`src/rtl/rr_arb3_ctrl_pkg.sv`:
```
// Shared types and helpers for the three-way round-robin arbiter.
// Holds the FSM state encoding, the requester count and the source-tag encodings.
package arb3_pkg;

  typedef enum logic {IDLE, GRANT} state_t;

  localparam int NREQ = 3;

  localparam logic [1:0] SRC0 = 2'd0;
  localparam logic [1:0] SRC1 = 2'd1;
  localparam logic [1:0] SRC2 = 2'd2;

  // Rotate a source index 0 -> 1 -> 2 -> 0.
  function automatic logic [1:0] nextSrc(input logic [1:0] s);
    return (s == SRC2) ? SRC0 : s + 2'd1;
  endfunction

  function automatic logic reqBit(input logic [NREQ-1:0] v, input logic [1:0] s);
    case (s)
      SRC0:    return v[0];
      SRC1:    return v[1];
      default: return v[2];
    endcase
  endfunction

endpackage

```
`src/rtl/rr_arb3_ctrl_pick3.sv`:
```
// Rotating-priority picker: first set request after 'last', wrapping around
// so that 'last' itself has the lowest priority.
module rr_pick3
  import arb3_pkg::*;
(
  input  logic [NREQ-1:0] i_req,
  input  logic [1:0]      i_last,
  output logic            o_any,
  output logic [1:0]      o_idx
);

  logic [1:0] w_c1;
  logic [1:0] w_c2;
  logic [1:0] w_c3;

  always_comb begin
    w_c1  = nextSrc(i_last);
    w_c2  = nextSrc(w_c1);
    w_c3  = nextSrc(w_c2);
    o_any = |i_req;
    o_idx = w_c3;
    if (reqBit(i_req, w_c2)) o_idx = w_c2;
    if (reqBit(i_req, w_c1)) o_idx = w_c1;
  end

endmodule

```
`src/rtl/rr_arb3_ctrl.sv`:
```
// Three-requester round-robin sequencer with burst grants feeding one
// registered output stage, plus a source tag and a wrapping grant counter.
module rr_arb3_ctrl
  import arb3_pkg::*;
#(
  parameter int W     = 4,
  parameter int BURST = 4
)(
  input  logic            clk,
  input  logic            rst,
  input  logic [NREQ-1:0] req_valid,
  input  logic [W-1:0]    req_data0,
  input  logic [W-1:0]    req_data1,
  input  logic [W-1:0]    req_data2,
  output logic [NREQ-1:0] req_ready,
  output logic            out_valid,
  output logic [W-1:0]    out_data,
  output logic [1:0]      out_src,
  input  logic            out_ready,
  output logic            busy,
  output logic [7:0]      grant_cnt
);

  localparam logic [3:0] LAST_BEAT = 4'(BURST - 1);

  state_t       r_state;
  logic [1:0]   r_g;
  logic [1:0]   r_last;
  logic [3:0]   r_beatCnt;
  logic         r_outValid;
  logic [W-1:0] r_outData;
  logic [1:0]   r_outSrc;
  logic [7:0]   r_grantCnt;

  logic         w_any;
  logic [1:0]   w_idx;
  logic         w_takeOk;
  logic         w_gValid;
  logic [W-1:0] w_gData;
  logic         w_xfer;

  rr_pick3 u_pick (
    .i_req  (req_valid),
    .i_last (r_last),
    .o_any  (w_any),
    .o_idx  (w_idx)
  );

  // The output slot can take a beat if it is empty or being drained this cycle.
  always_comb begin
    w_takeOk  = !r_outValid || out_ready;
    w_gValid  = reqBit(req_valid, r_g);
    w_gData   = req_data2;
    req_ready = '0;
    case (r_g)
      SRC0:    w_gData = req_data0;
      SRC1:    w_gData = req_data1;
      default: w_gData = req_data2;
    endcase
    if (r_state == GRANT && w_takeOk) begin
      case (r_g)
        SRC0:    req_ready = 3'b001;
        SRC1:    req_ready = 3'b010;
        default: req_ready = 3'b100;
      endcase
    end
    w_xfer = (r_state == GRANT) && w_gValid && w_takeOk;
  end

  always_ff @(posedge clk) begin
    if (rst) begin
      r_state    <= IDLE;
      r_g        <= SRC0;
      r_last     <= SRC2;
      r_beatCnt  <= '0;
      r_outValid <= 1'b0;
      r_outData  <= '0;
      r_outSrc   <= SRC0;
      r_grantCnt <= '0;
    end else begin
      if (w_xfer) begin
        r_outValid <= 1'b1;
        r_outData  <= w_gData;
        r_outSrc   <= r_g;
      end else if (out_ready) begin
        r_outValid <= 1'b0;
      end

      case (r_state)
        IDLE: begin
          if (w_any) begin
            r_g        <= w_idx;
            r_beatCnt  <= '0;
            r_grantCnt <= r_grantCnt + 8'd1;
            r_state    <= GRANT;
          end
        end
        GRANT: begin
          // A withdrawn request ends the grant early; a stall holds everything.
          if (!w_gValid) begin
            r_last  <= r_g;
            r_state <= IDLE;
          end else if (w_xfer) begin
            r_beatCnt <= r_beatCnt + 4'd1;
            if (r_beatCnt == LAST_BEAT) begin
              r_last  <= r_g;
              r_state <= IDLE;
            end
          end
        end
        default: r_state <= IDLE;
      endcase
    end
  end

  assign out_valid = r_outValid;
  assign out_data  = r_outData;
  assign out_src   = r_outSrc;
  assign busy      = (r_state == GRANT);
  assign grant_cnt = r_grantCnt;

endmodule

```
`config.mk`:
```
export PLATFORM = asap7
export DESIGN_NAME = rr_arb3_ctrl
export DESIGN_NICKNAME = d
export VERILOG_FILES = /design/src/rtl/rr_arb3_ctrl_pkg.sv /design/src/rtl/rr_arb3_ctrl_pick3.sv /design/src/rtl/rr_arb3_ctrl.sv
export SDC_FILE = /design/constraint.sdc
export NUM_CORES = 1
export LEC_CHECK = 0
export ABC_CLOCK_PERIOD_IN_PS = 380
export BUFFER_PORTS_ARGS = -buffer_cell BUFx2_ASAP7_75t_R
export CAP_MARGIN = 20
export CORE_ASPECT_RATIO = 1.4
export CORE_MARGIN = 1
export CORE_UTILIZATION = 25
export CORNER = TC
export CTS_CLUSTER_SIZE = 10
export DETAILED_ROUTE_END_ITERATION = 6
export PLACE_DENSITY = 0.43
export SLEW_MARGIN = 20
export SYNTH_ARGS = -nofsm -noshare
export SYNTH_HDL_FRONTEND = slang
export SYNTH_SLANG_ARGS = --single-unit
```
`constraint.sdc`:
```
# times in ps, capacitances in fF
create_clock -name clk -period 380 [get_ports clk]
set_input_delay 19 -clock clk [delete_from_list [all_inputs] [get_ports clk]]
set_output_delay 19 -clock clk [all_outputs]
set_load 0.5 [all_outputs]
```
`asap7_excerpts/config.mk`:
```
# Excerpt of asap7/config.mk
# The design's config.mk overrides what is set with ?=.
export DONT_USE_CELLS          = *x1p*_ASAP7* *xp*_ASAP7*
export DONT_USE_CELLS          += SDF* ICG*
export IO_PLACER_H             ?= M4
export IO_PLACER_V             ?= M5
export PLACE_DENSITY ?= 0.60
export MIN_ROUTING_LAYER       ?= M2
export MIN_CLK_ROUTING_LAYER   ?= M4
export MAX_ROUTING_LAYER       ?= M7
```
`asap7_excerpts/tech.lef`:
```
# Excerpt of asap7/lef/asap7_tech_1x_201209.lef
LAYER M2
  TYPE ROUTING ;
  DIRECTION HORIZONTAL ;
  WIDTH 0.018 ;
  PITCH 0.045 0.036 ;
END M2
LAYER M3
  TYPE ROUTING ;
  DIRECTION VERTICAL ;
  PITCH 0.036 ;
  WIDTH 0.018 ;
END M3
LAYER M4
  TYPE ROUTING ;
  DIRECTION HORIZONTAL ;
  PITCH 0.048 ;
  WIDTH 0.024 ;
END M4
LAYER M5
  TYPE ROUTING ;
  DIRECTION VERTICAL ;
  PITCH 0.048 ;
  WIDTH 0.024 ;
END M5
LAYER M6
  TYPE ROUTING ;
  DIRECTION HORIZONTAL ;
  PITCH 0.064 ;
  WIDTH 0.032 ;
END M6
LAYER M7
  TYPE ROUTING ;
  DIRECTION VERTICAL ;
  PITCH 0.064 ;
  WIDTH 0.032 ;
  TYPE ROUTING ;
  DIRECTION VERTICAL ;
END M7
# Excerpt of asap7/lef/asap7sc7p5t_28_R_1x_220121a.lef
SITE asap7sc7p5t
  CLASS CORE ;
  SIZE 0.054 BY 0.270 ;
END asap7sc7p5t
```
`asap7_excerpts/setRC.tcl`:
```
# Excerpt of asap7/setRC.tcl
# Resistance in kohm and capacitance in fF, per um of wire. Final timing uses extracted values instead.
set_layer_rc -layer M2 -resistance 4.62311E-02 -capacitance 1.84542E-01
set_layer_rc -layer M3 -resistance 3.63251E-02 -capacitance 1.53955E-01
set_layer_rc -layer M4 -resistance 2.03083E-02 -capacitance 1.89434E-01
set_layer_rc -layer M5 -resistance 1.93005E-02 -capacitance 1.71593E-01
set_layer_rc -layer M6 -resistance 1.18619E-02 -capacitance 1.76146E-01
set_layer_rc -layer M7 -resistance 1.25311E-02 -capacitance 1.47030E-01
set_wire_rc -signal -resistance 3.23151E-02 -capacitance 1.73323E-01
set_wire_rc -clock -resistance 5.13971E-02 -capacitance 1.44549E-01
```
`asap7_excerpts/cells.lib`:
```
/* An excerpt, not the whole library; the values are those that the flow read. It holds, for a
   selection of cell families, the type with the most instances after synthesis of run 1. It also
   covers part of the worst setup path after synthesis of run 1. Delay tables are given for some
   arcs of that path, cut to the rows and columns near its slews and loads. Units and nominal
   conditions, the same in each file, are given once. Everything else is left out. */
/* asap7/lib/NLDM/asap7sc7p5t_AO_RVT_TT_nldm_211120.lib.gz */
library (asap7sc7p5t_AO_RVT_TT_nldm_211120) {
  delay_model : table_lookup;
  capacitive_load_unit (1,ff);
  leakage_power_unit : "1pW";
  time_unit : "1ps";
  voltage_unit : "1V";
  input_threshold_pct_fall : 50;
  input_threshold_pct_rise : 50;
  nom_temperature : 25;
  nom_voltage : 0.7;
  output_threshold_pct_fall : 50;
  output_threshold_pct_rise : 50;
  slew_lower_threshold_pct_fall : 10;
  slew_lower_threshold_pct_rise : 10;
  slew_upper_threshold_pct_fall : 90;
  slew_upper_threshold_pct_rise : 90;
  operating_conditions (PVT_0P7V_25C) {
    process : 1;
    temperature : 25;
    voltage : 0.7;
  }
  lu_table_template (delay_template_7x7_x1) {
    variable_1 : input_net_transition;
    variable_2 : total_output_net_capacitance;
  }
  cell (AO21x1_ASAP7_75t_R) {
    area : 0.08748;
    leakage_power () {
      value : 121.333;
    }
    pin (Y) {
      direction : output;
      function : "(A1 * A2) + (B)";
    }
    pin (A1) {
      direction : input;
      capacitance : 0.556025;
      rise_capacitance : 0.556025;
      fall_capacitance : 0.547479;
    }
    pin (A2) {
      direction : input;
      capacitance : 0.57002;
      rise_capacitance : 0.57002;
      fall_capacitance : 0.56961;
    }
    pin (B) {
      direction : input;
      capacitance : 0.570737;
      rise_capacitance : 0.56451;
      fall_capacitance : 0.570737;
    }
  }
  cell (AOI211x1_ASAP7_75t_R) {
    area : 0.17496;
    pin (Y) {
      direction : output;
      function : "(!A1 * !B * !C) + (!A2 * !B * !C)";
      timing () {
        related_pin : "A1";
        timing_sense : negative_unate;
        timing_type : combinational;
        cell_fall (delay_template_7x7_x1) {
          index_1 ("20, 40");
          index_2 ("2.88, 5.76");
          values ( \
            "30.5335, 47.0603", \
            "35.3856, 51.9213" \
          );
        }
      }
    }
    pin (A1) {
      direction : input;
      capacitance : 0.821352;
      rise_capacitance : 0.813361;
      fall_capacitance : 0.821352;
    }
    pin (A2) {
      direction : input;
      capacitance : 0.905058;
      rise_capacitance : 0.889274;
      fall_capacitance : 0.905058;
    }
    pin (B) {
      direction : input;
      capacitance : 0.880672;
      rise_capacitance : 0.866963;
      fall_capacitance : 0.880672;
    }
    pin (C) {
      direction : input;
      capacitance : 0.96419;
      rise_capacitance : 0.96419;
      fall_capacitance : 0.96351;
    }
  }
}
/* asap7/lib/NLDM/asap7sc7p5t_INVBUF_RVT_TT_nldm_220122.lib.gz */
library (asap7sc7p5t_INVBUF_RVT_TT_nldm_211120) {
  lu_table_template (delay_template_7x7_x1) {
    variable_1 : input_net_transition;
    variable_2 : total_output_net_capacitance;
  }
  cell (INVx1_ASAP7_75t_R) {
    area : 0.04374;
    leakage_power () {
      value : 51.1588;
    }
    pin (Y) {
      direction : output;
      function : "!A";
    }
    pin (A) {
      direction : input;
      capacitance : 0.619928;
      rise_capacitance : 0.619928;
      fall_capacitance : 0.619647;
    }
  }
  cell (INVx2_ASAP7_75t_R) {
    area : 0.05832;
    pin (Y) {
      direction : output;
      function : "!A";
      timing () {
        related_pin : "A";
        timing_sense : negative_unate;
        timing_type : combinational;
        cell_rise (delay_template_7x7_x1) {
          index_1 ("40, 80, 160");
          index_2 ("1.44, 2.88, 5.76, 11.52");
          values ( \
            "14.8689, 20.0835, 27.8112, 39.6002", \
            "20.0249, 27.2426, 38.1003, 53.869", \
            "27.0267, 36.9854, 52.263, 74.0819" \
          );
        }
      }
    }
    pin (A) {
      direction : input;
      capacitance : 1.19281;
      rise_capacitance : 1.19281;
      fall_capacitance : 1.19161;
    }
  }
}
/* asap7/lib/NLDM/asap7sc7p5t_SEQ_RVT_TT_nldm_220123.lib */
library (asap7sc7p5t_SEQ_RVT_TT_nldm_220123) {
  lu_table_template (delay_template_7x7) {
    variable_1 : input_net_transition;
    variable_2 : total_output_net_capacitance;
  }
  cell (DFFHQNx1_ASAP7_75t_R) {
    area : 0.2916;
    leakage_power () {
      value : 229.737;
    }
    pin (QN) {
      direction : output;
      function : "IQN";
      timing () {
        related_pin : "CLK";
        timing_sense : non_unate;
        timing_type : rising_edge;
        cell_fall (delay_template_7x7) {
          index_1 ("5, 10");
          index_2 ("2.88, 5.76, 11.52");
          values ( \
            "58.9449, 71.3712, 92.0028", \
            "60.6831, 73.1098, 93.7363" \
          );
        }
      }
    }
    pin (CLK) {
      direction : input;
      capacitance : 0.474736;
      rise_capacitance : 0.474467;
      fall_capacitance : 0.474736;
    }
    pin (D) {
      direction : input;
      capacitance : 0.558822;
      rise_capacitance : 0.558822;
      fall_capacitance : 0.555706;
    }
    ff (IQN,IQNN) {
      clocked_on : "CLK";
      next_state : "!D";
    }
  }
}
/* asap7/lib/NLDM/asap7sc7p5t_SIMPLE_RVT_TT_nldm_211120.lib.gz */
library (asap7sc7p5t_SIMPLE_RVT_TT_nldm_211120) {
  lu_table_template (delay_template_7x7_x1) {
    variable_1 : input_net_transition;
    variable_2 : total_output_net_capacitance;
  }
  cell (OR5x1_ASAP7_75t_R) {
    area : 0.11664;
    pin (Y) {
      direction : output;
      function : "(A) + (B) + (C) + (D) + (E)";
      timing () {
        related_pin : "D";
        timing_sense : positive_unate;
        timing_type : combinational;
        cell_fall (delay_template_7x7_x1) {
          index_1 ("5, 10, 20, 40");
          index_2 ("0.72, 1.44");
          values ( \
            "44.6908, 49.2115", \
            "45.8259, 50.3696", \
            "47.8468, 52.3726", \
            "51.3961, 55.9351" \
          );
        }
      }
    }
    pin (A) {
      direction : input;
      capacitance : 0.516661;
      rise_capacitance : 0.516661;
      fall_capacitance : 0.515297;
    }
    pin (B) {
      direction : input;
      capacitance : 0.469667;
      rise_capacitance : 0.458156;
      fall_capacitance : 0.469667;
    }
    pin (C) {
      direction : input;
      capacitance : 0.468006;
      rise_capacitance : 0.456165;
      fall_capacitance : 0.468006;
    }
    pin (D) {
      direction : input;
      capacitance : 0.468636;
      rise_capacitance : 0.457041;
      fall_capacitance : 0.468636;
    }
    pin (E) {
      direction : input;
      capacitance : 0.505944;
      rise_capacitance : 0.493509;
      fall_capacitance : 0.505944;
    }
  }
}
```
[Cells and area after synthesis of run 1, for the excerpt's cell types]
Instances and area
  DFFHQNx1: number 24, total area 6.998 um^2
  INVx1: number 24, total area 1.050 um^2
  AO21x1: number 12, total area 1.050 um^2
  AOI211x1: number 3, total area 0.525 um^2
  OR5x1: number 3, total area 0.350 um^2
  INVx2: number 1, total area 0.058 um^2
  types not in the excerpt (21): number 89, total area 9.171 um^2
  all cells: number 156, total area 19.202 um^2

[Cell delays on the worst setup path before layout of run 1]
No wires, ideal clock.
Start of the path
  path type: register -> register
  clock arrival at the launching flip-flop: 0.0 ps
Arc by arc
  DFFHQNx1: arc CLK->QN, transitions rise->fall, input slew 0.0 ps, load 4.90 fF, cell delay 65.9 ps, output arrival 65.9 ps
  INVx2: arc A->Y, transitions fall->rise, input slew 47.7 ps, load 5.55 fF, cell delay 29.2 ps, output arrival 95.1 ps
  AOI211x1: arc A1->Y, transitions rise->fall, input slew 34.6 ps, load 3.20 fF, cell delay 35.9 ps, output arrival 131.1 ps
  OR2x2: arc A->Y, transitions fall->fall, input slew 52.5 ps, load 1.67 fF, cell delay 34.6 ps, output arrival 165.7 ps
  BUFx6f: arc A->Y, transitions fall->fall, input slew 13.0 ps, load 7.33 fF, cell delay 22.0 ps, output arrival 187.7 ps
  OR5x1: arc D->Y, transitions fall->fall, input slew 13.1 ps, load 1.21 fF, cell delay 49.5 ps, output arrival 237.2 ps
  NAND3x1: arc B->Y, transitions fall->rise, input slew 19.9 ps, load 0.56 fF, cell delay 16.8 ps, output arrival 254.0 ps
At the end point
  arrival: 254.0 ps
  required time: 358.5 ps
  setup slack: 104.5 ps

==> results.sh, run 1 <==
export IMPL_status="finished, final reports clean"
export IMPL_hold_violations=0
export IMPL_p_leak_uw=0.0194
export IMPL_setup_viol_count_final=0
export IMPL_finish_net_count=213
export IMPL_cts_hold_buf=2
export IMPL_synth_comb_area_leader="simple AND/OR/NAND/NOR gates"
export IMPL_place_port_buffers=36
export IMPL_max_slew_worst_pin_slew_ps=130
export IMPL_vdd_drop_max_uv=1310
export IMPL_grt_pass1_wl_um=665
export IMPL_fmax_mhz=3370
export IMPL_dieWidth_um=9.41
export IMPL_drv_cap=0
export IMPL_powerDensity_nw_per_um2=7260
export IMPL_start_kind="register"
export IMPL_criticalPathCategory="register to register"
export IMPL_dp_cells=264
export IMPL_drc=0
export IMPL_die_h_um=12.4
export IMPL_synth_area_um2=19.2
export IMPL_fin_skew_ps=4.77
export IMPL_hpwl_um=324
export IMPL_synth_seq_cells=24
export IMPL_grt_pass1_vias=1524
export IMPL_netlist_instances=156
export IMPL_cp_end_kind="register"
export IMPL_start_util_pct=25.5
export IMPL_dr_pass1_iters=3
export IMPL_cts_buffer_depth=2
export IMPL_post_synth_and_or_nand_nor_area_fraction_pct=31.5
export IMPL_drt_first_iter_violations=27
export IMPL_ys_seq_area_share_pct=36.4
export IMPL_grt_setup_unrepaired="no"
export IMPL_via_per_inst=5.36
export IMPL_synth_cell_types=27
export IMPL_period_needed_ps=297
export IMPL_crit_fanout=11
export IMPL_cp_required_ps=415
export IMPL_cts_tree="done"
export IMPL_fin_setup_tns_ps=0
export IMPL_antenna_left=0
export IMPL_worst_ep_arrival_time_ps=332
export IMPL_placementRows=38
export IMPL_grt_overflow=0
export IMPL_core_area_um2=75.3
export IMPL_globalplace_congestion=0.512
export IMPL_maxSlewHeadroom_pct=59.4
export IMPL_drv_slew=0
export IMPL_wl_per_cell_um=1.49
export IMPL_hp_class="input pin to register"
export IMPL_synth_nets=174
export IMPL_syn_avg_cell_area_um2=0.123
export IMPL_area_delta_synth_final_pct=25.1
export IMPL_cts_made_buffers=3
export IMPL_synthAdderAreaFrac_pct=0
export IMPL_grt_max_degree=19
export IMPL_fin_crit_sh_pct=78.2
export IMPL_postCtsResizedCells=0
export IMPL_num_antenna_cells=0
export IMPL_io_pins=37
export IMPL_postCtsSetupBuffers=0
export IMPL_layout_drive_gt1_share_pct=40.7
export IMPL_synth_compound_area_share_pct=21.9
export IMPL_clock_root_buffer="BUFx2"
export IMPL_grt_util_all_layers_pct=4.40
export IMPL_h_tree_depth=1
export IMPL_route_vias_total=1448
export IMPL_clkSlewWorstSetupHoldPaths_ps=43
export IMPL_wl_um=403
export IMPL_cts_sinks=24
export IMPL_yosysWarnings=1
export IMPL_die_area_um2=116
export IMPL_final_cells=270
export IMPL_synth_xor_area_share_pct=0.835
export IMPL_layout_common_cells="41 x BUFx2, 24 x INVx1, 24 x DFFHQNx1"
export IMPL_clock_latency_ps=50
export IMPL_final_common_cell="BUFx2"
## synthesized netlist by cell type, drive strengths merged
master | number | share of area (%)
AND2 | 10 | 4.6
AND3 | 9 | 4.1
AND4 | 1 | 0.53
AO21 | 12 | 5.5
AO211 | 1 | 1.2
AOI21 | 3 | 1.8
AOI211 | 3 | 2.7
BUF | 6 | 3.5
DFFHQN | 24 | 36
INV | 25 | 5.8
NAND2 | 12 | 5.5
NAND3 | 2 | 1.7
NOR2 | 4 | 2.4
OA21 | 2 | 1.1
OA211 | 10 | 6.1
OA31 | 1 | 1.1
OAI21 | 4 | 2.4
OR2 | 6 | 2.7
OR3 | 12 | 5.5
OR4 | 5 | 2.7
OR5 | 3 | 1.8
XNOR2 | 1 | 0.84
## cell families (layout without fill, tap and decap cells)
logic type	after synthesis	count (layout)
AND/OR/NAND/NOR	64	64
AO/OA/AOI/OAI	36	36
buffers and inverters	31	69
flip-flops	24	24
XOR/XNOR	1	1
## stage by stage
stage / util [%] / worst slack [ps] / area (µm²) / power, µW / hold slack (ps)
after floorplan: - / 104 / 19.2 / 130 / 39.6
after global placement: 31.3 / 90.3 / 23.5 / 142 / 52.7
after detailed placement: 31.3 / 88.7 / 23.5 / 142 / 52.5
after CTS: 31.9 / 82.4 / 24.0 / 176 / 5.87
after global routing: 31.9 / 71.5 / 24.0 / 181 / 5.69
final: 31.9 / 82.9 / 24.0 / 174 / 6.45
## final timing paths
| path | from | end | slack (ps) | cells past startpoint |
|---|---|---|---|---|
| max reg2reg | r_g[1] | r_beatCnt[3] | 83 | 5 |
| min reg2reg | grant_cnt[5] | grant_cnt[5] | 58 | 1 |
| min | rst | r_beatCnt[0] | 6 | 3 |
| max | r_g[1] | r_beatCnt[3] | 83 | 5 |
## area by class of cell
class | instances | area (µm²)
tap | 76 | 2.22
fill | 387 | 51.3
sequential | 24 | 7.00
timing repair buffer | 40 | 2.95
multi-input combinational | 101 | 10.4
inverter | 25 | 1.11
clock buffer | 4 | 0.335
## registers in the layout (all words and copies together) (netlist names)
register,count
grant_cnt,8
out_valid,1
r_g,2
out_data,4
r_last,2
r_beatCnt,4
out_src,2
busy,1
## worst max-delay path: stages (launching register included)
cell and delay (ps):
DFFHQNx1 97, NOR2x2 23, OR3x2 44, OR2x2 43, OR5x1 55, NAND3x1 20
## layer usage
metal | routed length [µm] | part of all wire [%] | track usage [%] | up-vias
M3 | 196 | 49 | 9.32 | 70
M7 | 0 | 0 | 0 | -
M2 | 158 | 39 | 8.87 | 750
M4 | 31 | 7.7 | 1.80 | 21
M6 | 0 | 0 | 0 | 0
M5 | 17 | 4.2 | 1.39 | 0
M1 | - | - | - | 607
## power breakdown
| part | switching [µW] | internal [µW] |
|---|---|---|
| Clock | 23.4 | 13.0 |
| Combinational | 22.4 | 25.8 |
| Sequential | 6.64 | 83.2 |
| Total | 52.4 | 122 |
(Power assumes the default switching activity.)
==> run 2: changes to the inputs <==
--- a/config.mk
+++ b/config.mk
@@ -5,7 +5,8 @@
 export SDC_FILE = /design/constraint.sdc
 export NUM_CORES = 1
 export LEC_CHECK = 0
-export ABC_CLOCK_PERIOD_IN_PS = 380
+export ABC_AREA = 1
+export ABC_CLOCK_PERIOD_IN_PS = 290
 export BUFFER_PORTS_ARGS = -buffer_cell BUFx2_ASAP7_75t_R
 export CAP_MARGIN = 20
 export CORE_ASPECT_RATIO = 1.4
==> constraint.sdc (replaced) <==
# times in ps, capacitances in fF
create_clock -name clk -period 290 [get_ports clk]
set_input_delay 14.5 -clock clk [delete_from_list [all_inputs] [get_ports clk]]
set_output_delay 14.5 -clock clk [all_outputs]
set_load 0.5 [all_outputs]
==> results.sh, run 2 <==
export IMPL_layout_drive_gt1_share_pct=38.8
export IMPL_r2r_cells=7
export IMPL_drv_slew=0
export IMPL_gr_usage_m3_pct=8.86
export IMPL_finish_net_count=220
export IMPL_drc=0
export IMPL_grt_overflow=0
export IMPL_yosys_top_cells_area="DFFHQNx1 36%, AOI21x1 7.8%, AO21x1 6.3%"
export IMPL_hp_class="input pin to register"
export IMPL_post_synth_and_or_nand_nor_area_fraction_pct=29.1
export IMPL_drt_first_iter_violations=44
export IMPL_largest_reg_flops=8
export IMPL_r2r_start="busy"
export IMPL_finalWorstSetupSlack_ps=31.8
export IMPL_ff2ff_setup_slack_ps=32
export IMPL_ys_flop_type="DFFHQNx1"
export IMPL_ys_seq_area_share_pct=36.1
export IMPL_setup_viol_count_final=0
export IMPL_fin_hold_ws_ps=2.55
export IMPL_min_to="out_valid"
export IMPL_clock_root_buffer="BUFx2"
export IMPL_maxSlewHeadroom_pct=70.1
export IMPL_vdd_drop_max_uv=2210
export IMPL_worst_ep_arrival_time_ps=299
export IMPL_cts_tree="done"
export IMPL_syn_avg_cell_area_um2=0.124
export IMPL_grt_setup_unrepaired="no"
export IMPL_synth_comb_area_leader="simple AND/OR/NAND/NOR gates"
export IMPL_synth_common_cells="25 x INVx1, 24 x DFFHQNx1, 14 x AO21x1, 14 x NOR2x1, 13 x AOI21x1"
export IMPL_start_util_pct=25.6
export IMPL_hold_violations=0
export IMPL_synth_xor_area_share_pct=0
export IMPL_use_m2_pct=9.73
export IMPL_grt_pass1_vias=1406
export IMPL_postCtsSetupBuffers=0
export IMPL_globalplace_congestion=0.503
export IMPL_core_area_um2=75.9
export IMPL_cp_required_ps=331
export IMPL_synth_most_common_cell="INVx1"
export IMPL_criticalPathCategory="register to register"
export IMPL_synth_area_um2=19.4
export IMPL_antenna_left=0
export IMPL_via_per_inst=5.09
export IMPL_final_common_cell="BUFx2"
export IMPL_p_seq_share_pct=49.1
export IMPL_wl_um=406
export IMPL_start_kind="register"
export IMPL_synthAdderAreaFrac_pct=0
export IMPL_cts_sinks=24
export IMPL_dieWidth_um=9.45
export IMPL_synth_nets=174
export IMPL_status="finished, final reports clean"
export IMPL_fin_skew_ps=4.46
export IMPL_gr_max_usage_layer="M2"
export IMPL_synth_seq_cells=24
export IMPL_grt_util_all_layers_pct=4.43
export IMPL_netlist_instances=156
export IMPL_synth_top_area_cell="DFFHQNx1"
export IMPL_worstHoldStart="out_ready"
export IMPL_die_area_um2=117
export IMPL_cp_end_kind="register"
export IMPL_clkSlewWorstSetupHoldPaths_ps=42
export IMPL_final_cells=277
export IMPL_grt_pass1_wl_um=656
export IMPL_layout_common_cells="44 x BUFx2, 25 x INVx1, 24 x DFFHQNx1"
export IMPL_fin_setup_tns_ps=0
export IMPL_drv_cap=0
export IMPL_fin_crit_sh_pct=89.0
export IMPL_p_leak_uw=0.0201
export IMPL_powerDensity_nw_per_um2=9490
export IMPL_clkPwrFrac_pct=20.5
export IMPL_synth_top_area_share_pct=36.1
export IMPL_synth_compound_area_share_pct=26.4
export IMPL_route_vias_total=1409
export IMPL_cell_internal_pwr_uw=160
export IMPL_switching_power_uw=77.1
export IMPL_cts_made_buffers=3
export IMPL_async_flop_share_pct=0
export IMPL_placementRows=38
export IMPL_p_sw_share_pct=32.5
export IMPL_combPwrFrac_pct=30.3
export IMPL_dp_worst_setup_slack_ps=31.8
export IMPL_io_pins=37
export IMPL_clock_latency_ps=51
export IMPL_grt_max_degree=15
export IMPL_synth_cell_types=30
export IMPL_dp_cells=268
export IMPL_max_slew_worst_pin_slew_ps=95.8
export IMPL_fmax_mhz=3870
export IMPL_num_antenna_cells=0
export IMPL_period_needed_ps=258
export IMPL_cts_buffer_depth=2
export IMPL_r2r_end="grant_cnt[7]"
export IMPL_area_delta_synth_final_pct=28.9
export IMPL_wl_per_cell_um=1.47
export IMPL_yosysWarnings=1
export IMPL_hpwl_um=318
export IMPL_grtUsagem4_pct=1.87
export IMPL_crit_fanout=9
export IMPL_dr_pass1_iters=2
export IMPL_h_tree_depth=1
export IMPL_die_h_um=12.4
export IMPL_whs_path_depth=4
export IMPL_place_port_buffers=36
==> run 2: worst max-delay path, stage by stage (launching register included) <==
cell and delay [ps]:
DFFHQNx1 80, INVx4 16, AOI21x1 50, NAND3x2 24, NOR2x2 23, NAND3x1 20
AND2x4 25, NOR2x2 9
==> run 2: per-layer routing <==
metal / vias up / wire [µm]
M2: 747 / 172
M6: 0 / 0
M3: 59 / 191
M7: - / 0
M5: 0 / 6
M4: 8 / 35
M1: 595 / -
==> run 2: final cells by class <==
type,count,area (µm²)
flip-flops and latches,24,7.00
fillers,390,50.9
multi-input cells,100,10.8
repair buffers,44,3.31
inverters,29,1.37
clock buffers,4,0.335
well taps,76,2.22
==> run 2: worst max-delay path by stage <==
stage | from | endpoint | cells past startpoint
final | busy | grant_cnt[7] | 7
after CTS | busy | grant_cnt[7] | 7
after detailed placement | busy | grant_cnt[7] | 7
after floorplan | r_g[1] | r_beatCnt[3] | 8
after global placement | busy | grant_cnt[7] | 7
after global routing | busy | grant_cnt[7] | 7
==> run 2: power groups by stage <==
stage,registers (µW),logic [µW],clock network [µW]
after floorplan,121,53.5,0
after global placement,121,72.2,0
after detailed placement,121,71.8,0
after CTS,117,73.2,50.1
after global routing,117,76.7,52.9
final,117,72.0,48.7
==> run 2: kinds of logic (layout without fill, tap and decap cells) <==
logic type	Yosys count	in the layout
flip-flops	24	24
AO/OA/AOI/OAI	47	47
buffers and inverters	32	77
AND/OR/NAND/NOR	53	53
==> run 2: metrics by stage <==
step,utilization (%),power (µW),cell area (µm²)
global placement,32.0,193,24.3
floorplan,-,174,19.4
global route,32.9,247,25.0
finish,32.9,237,25.0
detailed placement,32.0,193,24.3
CTS,32.9,240,25.0
==> run 2: what timing repair did <==
| item | 4_1_cts | 5_1_grt |
|---|---|---|
| endpoints found under the hold margin | 7 | 0 |
| resized for setup | 0 | 0 |
| hold buffers | 5 | 0 |
==> run 3: changes to the inputs <==
--- a/config.mk
+++ b/config.mk
@@ -5,7 +5,7 @@
 export SDC_FILE = /design/constraint.sdc
 export NUM_CORES = 1
 export LEC_CHECK = 0
-export ABC_AREA = 1
+export ABC_AREA = 0
 export ABC_CLOCK_PERIOD_IN_PS = 290
 export BUFFER_PORTS_ARGS = -buffer_cell BUFx2_ASAP7_75t_R
 export CAP_MARGIN = 20
==> results.sh, run 3 (synthesis gave the netlist of run 1 again) <==
export IMPL_antenna_left=0
export IMPL_criticalPathCategory="register to register"
export IMPL_postCtsSetupBuffers=0
export IMPL_drt_first_iter_violations=14
export IMPL_io_pins=37
export IMPL_grt_max_degree=19
export IMPL_finish_net_count=218
export IMPL_hold_violations=0
export IMPL_finalCoreUtilization_pct=32.3
export IMPL_grt_setup_unrepaired="no"
export IMPL_whs_path_depth=3
export IMPL_drv_slew=0
export IMPL_cp_required_ps=327
export IMPL_hpwl_um=328
export IMPL_wl_per_cell_um=1.50
export IMPL_fin_crit_sh_pct=88.3
export IMPL_drv_cap=0
export IMPL_globalplace_congestion=0.517
export IMPL_dieWidth_um=9.41
export IMPL_postCtsResizedCells=0
export IMPL_r2r_cells=5
export IMPL_fin_setup_tns_ps=0
export IMPL_placementRows=38
export IMPL_grt_overflow=0
export IMPL_largest_reg_flops=8
export IMPL_p_leak_uw=0.0200
export IMPL_cts_hold_buf=2
export IMPL_vdd_drop_max_uv=1980
export IMPL_period_needed_ps=256
export IMPL_layout_drive_gt1_share_pct=41.9
export IMPL_dr_pass1_iters=3
export IMPL_core_area_um2=75.3
export IMPL_drc=0
export IMPL_cts_tree="done"
export IMPL_clock_root_buffer="BUFx2"
export IMPL_setup_viol_count_final=0
export IMPL_grt_util_all_layers_pct=4.43
export IMPL_clkSlewWorstSetupHoldPaths_ps=43
export IMPL_die_area_um2=116
export IMPL_cts_buffer_depth=2
export IMPL_start_kind="register"
export IMPL_grt_pass1_wl_um=659
export IMPL_cts_sinks=24
export IMPL_cts_made_buffers=3
export IMPL_num_antenna_cells=0
export IMPL_clock_latency_ps=50
export IMPL_crit_fanout=7
export IMPL_die_h_um=12.4
export IMPL_final_common_cell="BUFx2"
export IMPL_cp_end_kind="register"
export IMPL_place_port_buffers=36
export IMPL_h_tree_depth=1
export IMPL_layout_common_cells="41 x BUFx2, 24 x INVx1, 24 x DFFHQNx1"
export IMPL_maxSlewHeadroom_pct=61.5
export IMPL_wl_um=410
export IMPL_via_per_inst=5.34
export IMPL_fmax_mhz=3900
export IMPL_grt_pass1_vias=1462
export IMPL_status="finished, final reports clean"
export IMPL_powerDensity_nw_per_um2=9240
export IMPL_worst_ep_arrival_time_ps=293
export IMPL_fin_skew_ps=5.44
export IMPL_area_delta_synth_final_pct=26.8
export IMPL_ff2ff_setup_slack_ps=34
export IMPL_start_util_pct=25.5
export IMPL_hp_class="input pin to register"
export IMPL_route_vias_total=1462
export IMPL_max_slew_worst_pin_slew_ps=123
==> run 3: changes by cell type in the layout (fill, tap and decap cells not counted), sizes merged, moves of 5 or more <==
cell and change:
OR2 +5, AOI21 -10, OA21 -6, NOR2 -13, OR3 +11, OA211 +9
==> run 3: final cells by class <==
class | instances | area (µm²)
Multi-Input combinational cell | 101 | 10.4
Clock buffer | 3 | 0.219
Tap cell | 76 | 2.22
Inverter | 25 | 1.11
Sequential cell | 24 | 7.00
Fill cell | 369 | 51.0
Timing Repair Buffer | 45 | 3.38
==> run 3: path summary, 6_finish.rpt <==
kind                start           end
min reg2reg  grant_cnt[5]  grant_cnt[5]
min                   rst  r_beatCnt[0]
max reg2reg          busy  grant_cnt[7]
max                  busy  grant_cnt[7]
==> run 3: through the flow <==
stage | hold slack [ps] | worst slack (ps) | instances | area (µm²) | power, µW
final | 1.43 | 33.9 | 274 | 24.3 | 225
after global routing | 2.23 | 24.3 | 274 | 24.3 | 234
after CTS | 1.28 | 33.2 | 274 | 24.3 | 227
after detailed placement | 47.7 | 37.6 | 269 | 24.0 | 189
after global placement | 48.0 | 37.9 | 269 | 24.0 | 190
after floorplan | 35.1 | 14.5 | 156 | 19.2 | 171
==> run 3: metal layers <==
| metal | vias up | GRT usage, % | wire length, µm |
|---|---|---|---|
| M1 | 616 | - | - |
| M5 | 0 | 1.50 | 20 |
| M6 | 0 | 0 | 0 |
| M7 | - | 0 | 0 |
| M2 | 776 | 9.00 | 166 |
| M3 | 49 | 9.34 | 194 |
| M4 | 21 | 1.69 | 28 |
==> run 3: power by group <==
group          leakage [µW]  switching (µW)  total [µW]  internal (µW)
Combinational        0.0144            31.8        68.5           36.6
Sequential          0.00534            6.94         116            109
Clock              0.000205            29.7        40.6           10.9
Total                0.0200            68.5         225            156
==> run 3: critical path: stages, from the launching register on <==
cell	delay [ps]
DFFHQNx1	74
OA31x2	46
NAND2x1	19
OR4x1	58
OAI21x1	18
AND3x1	26
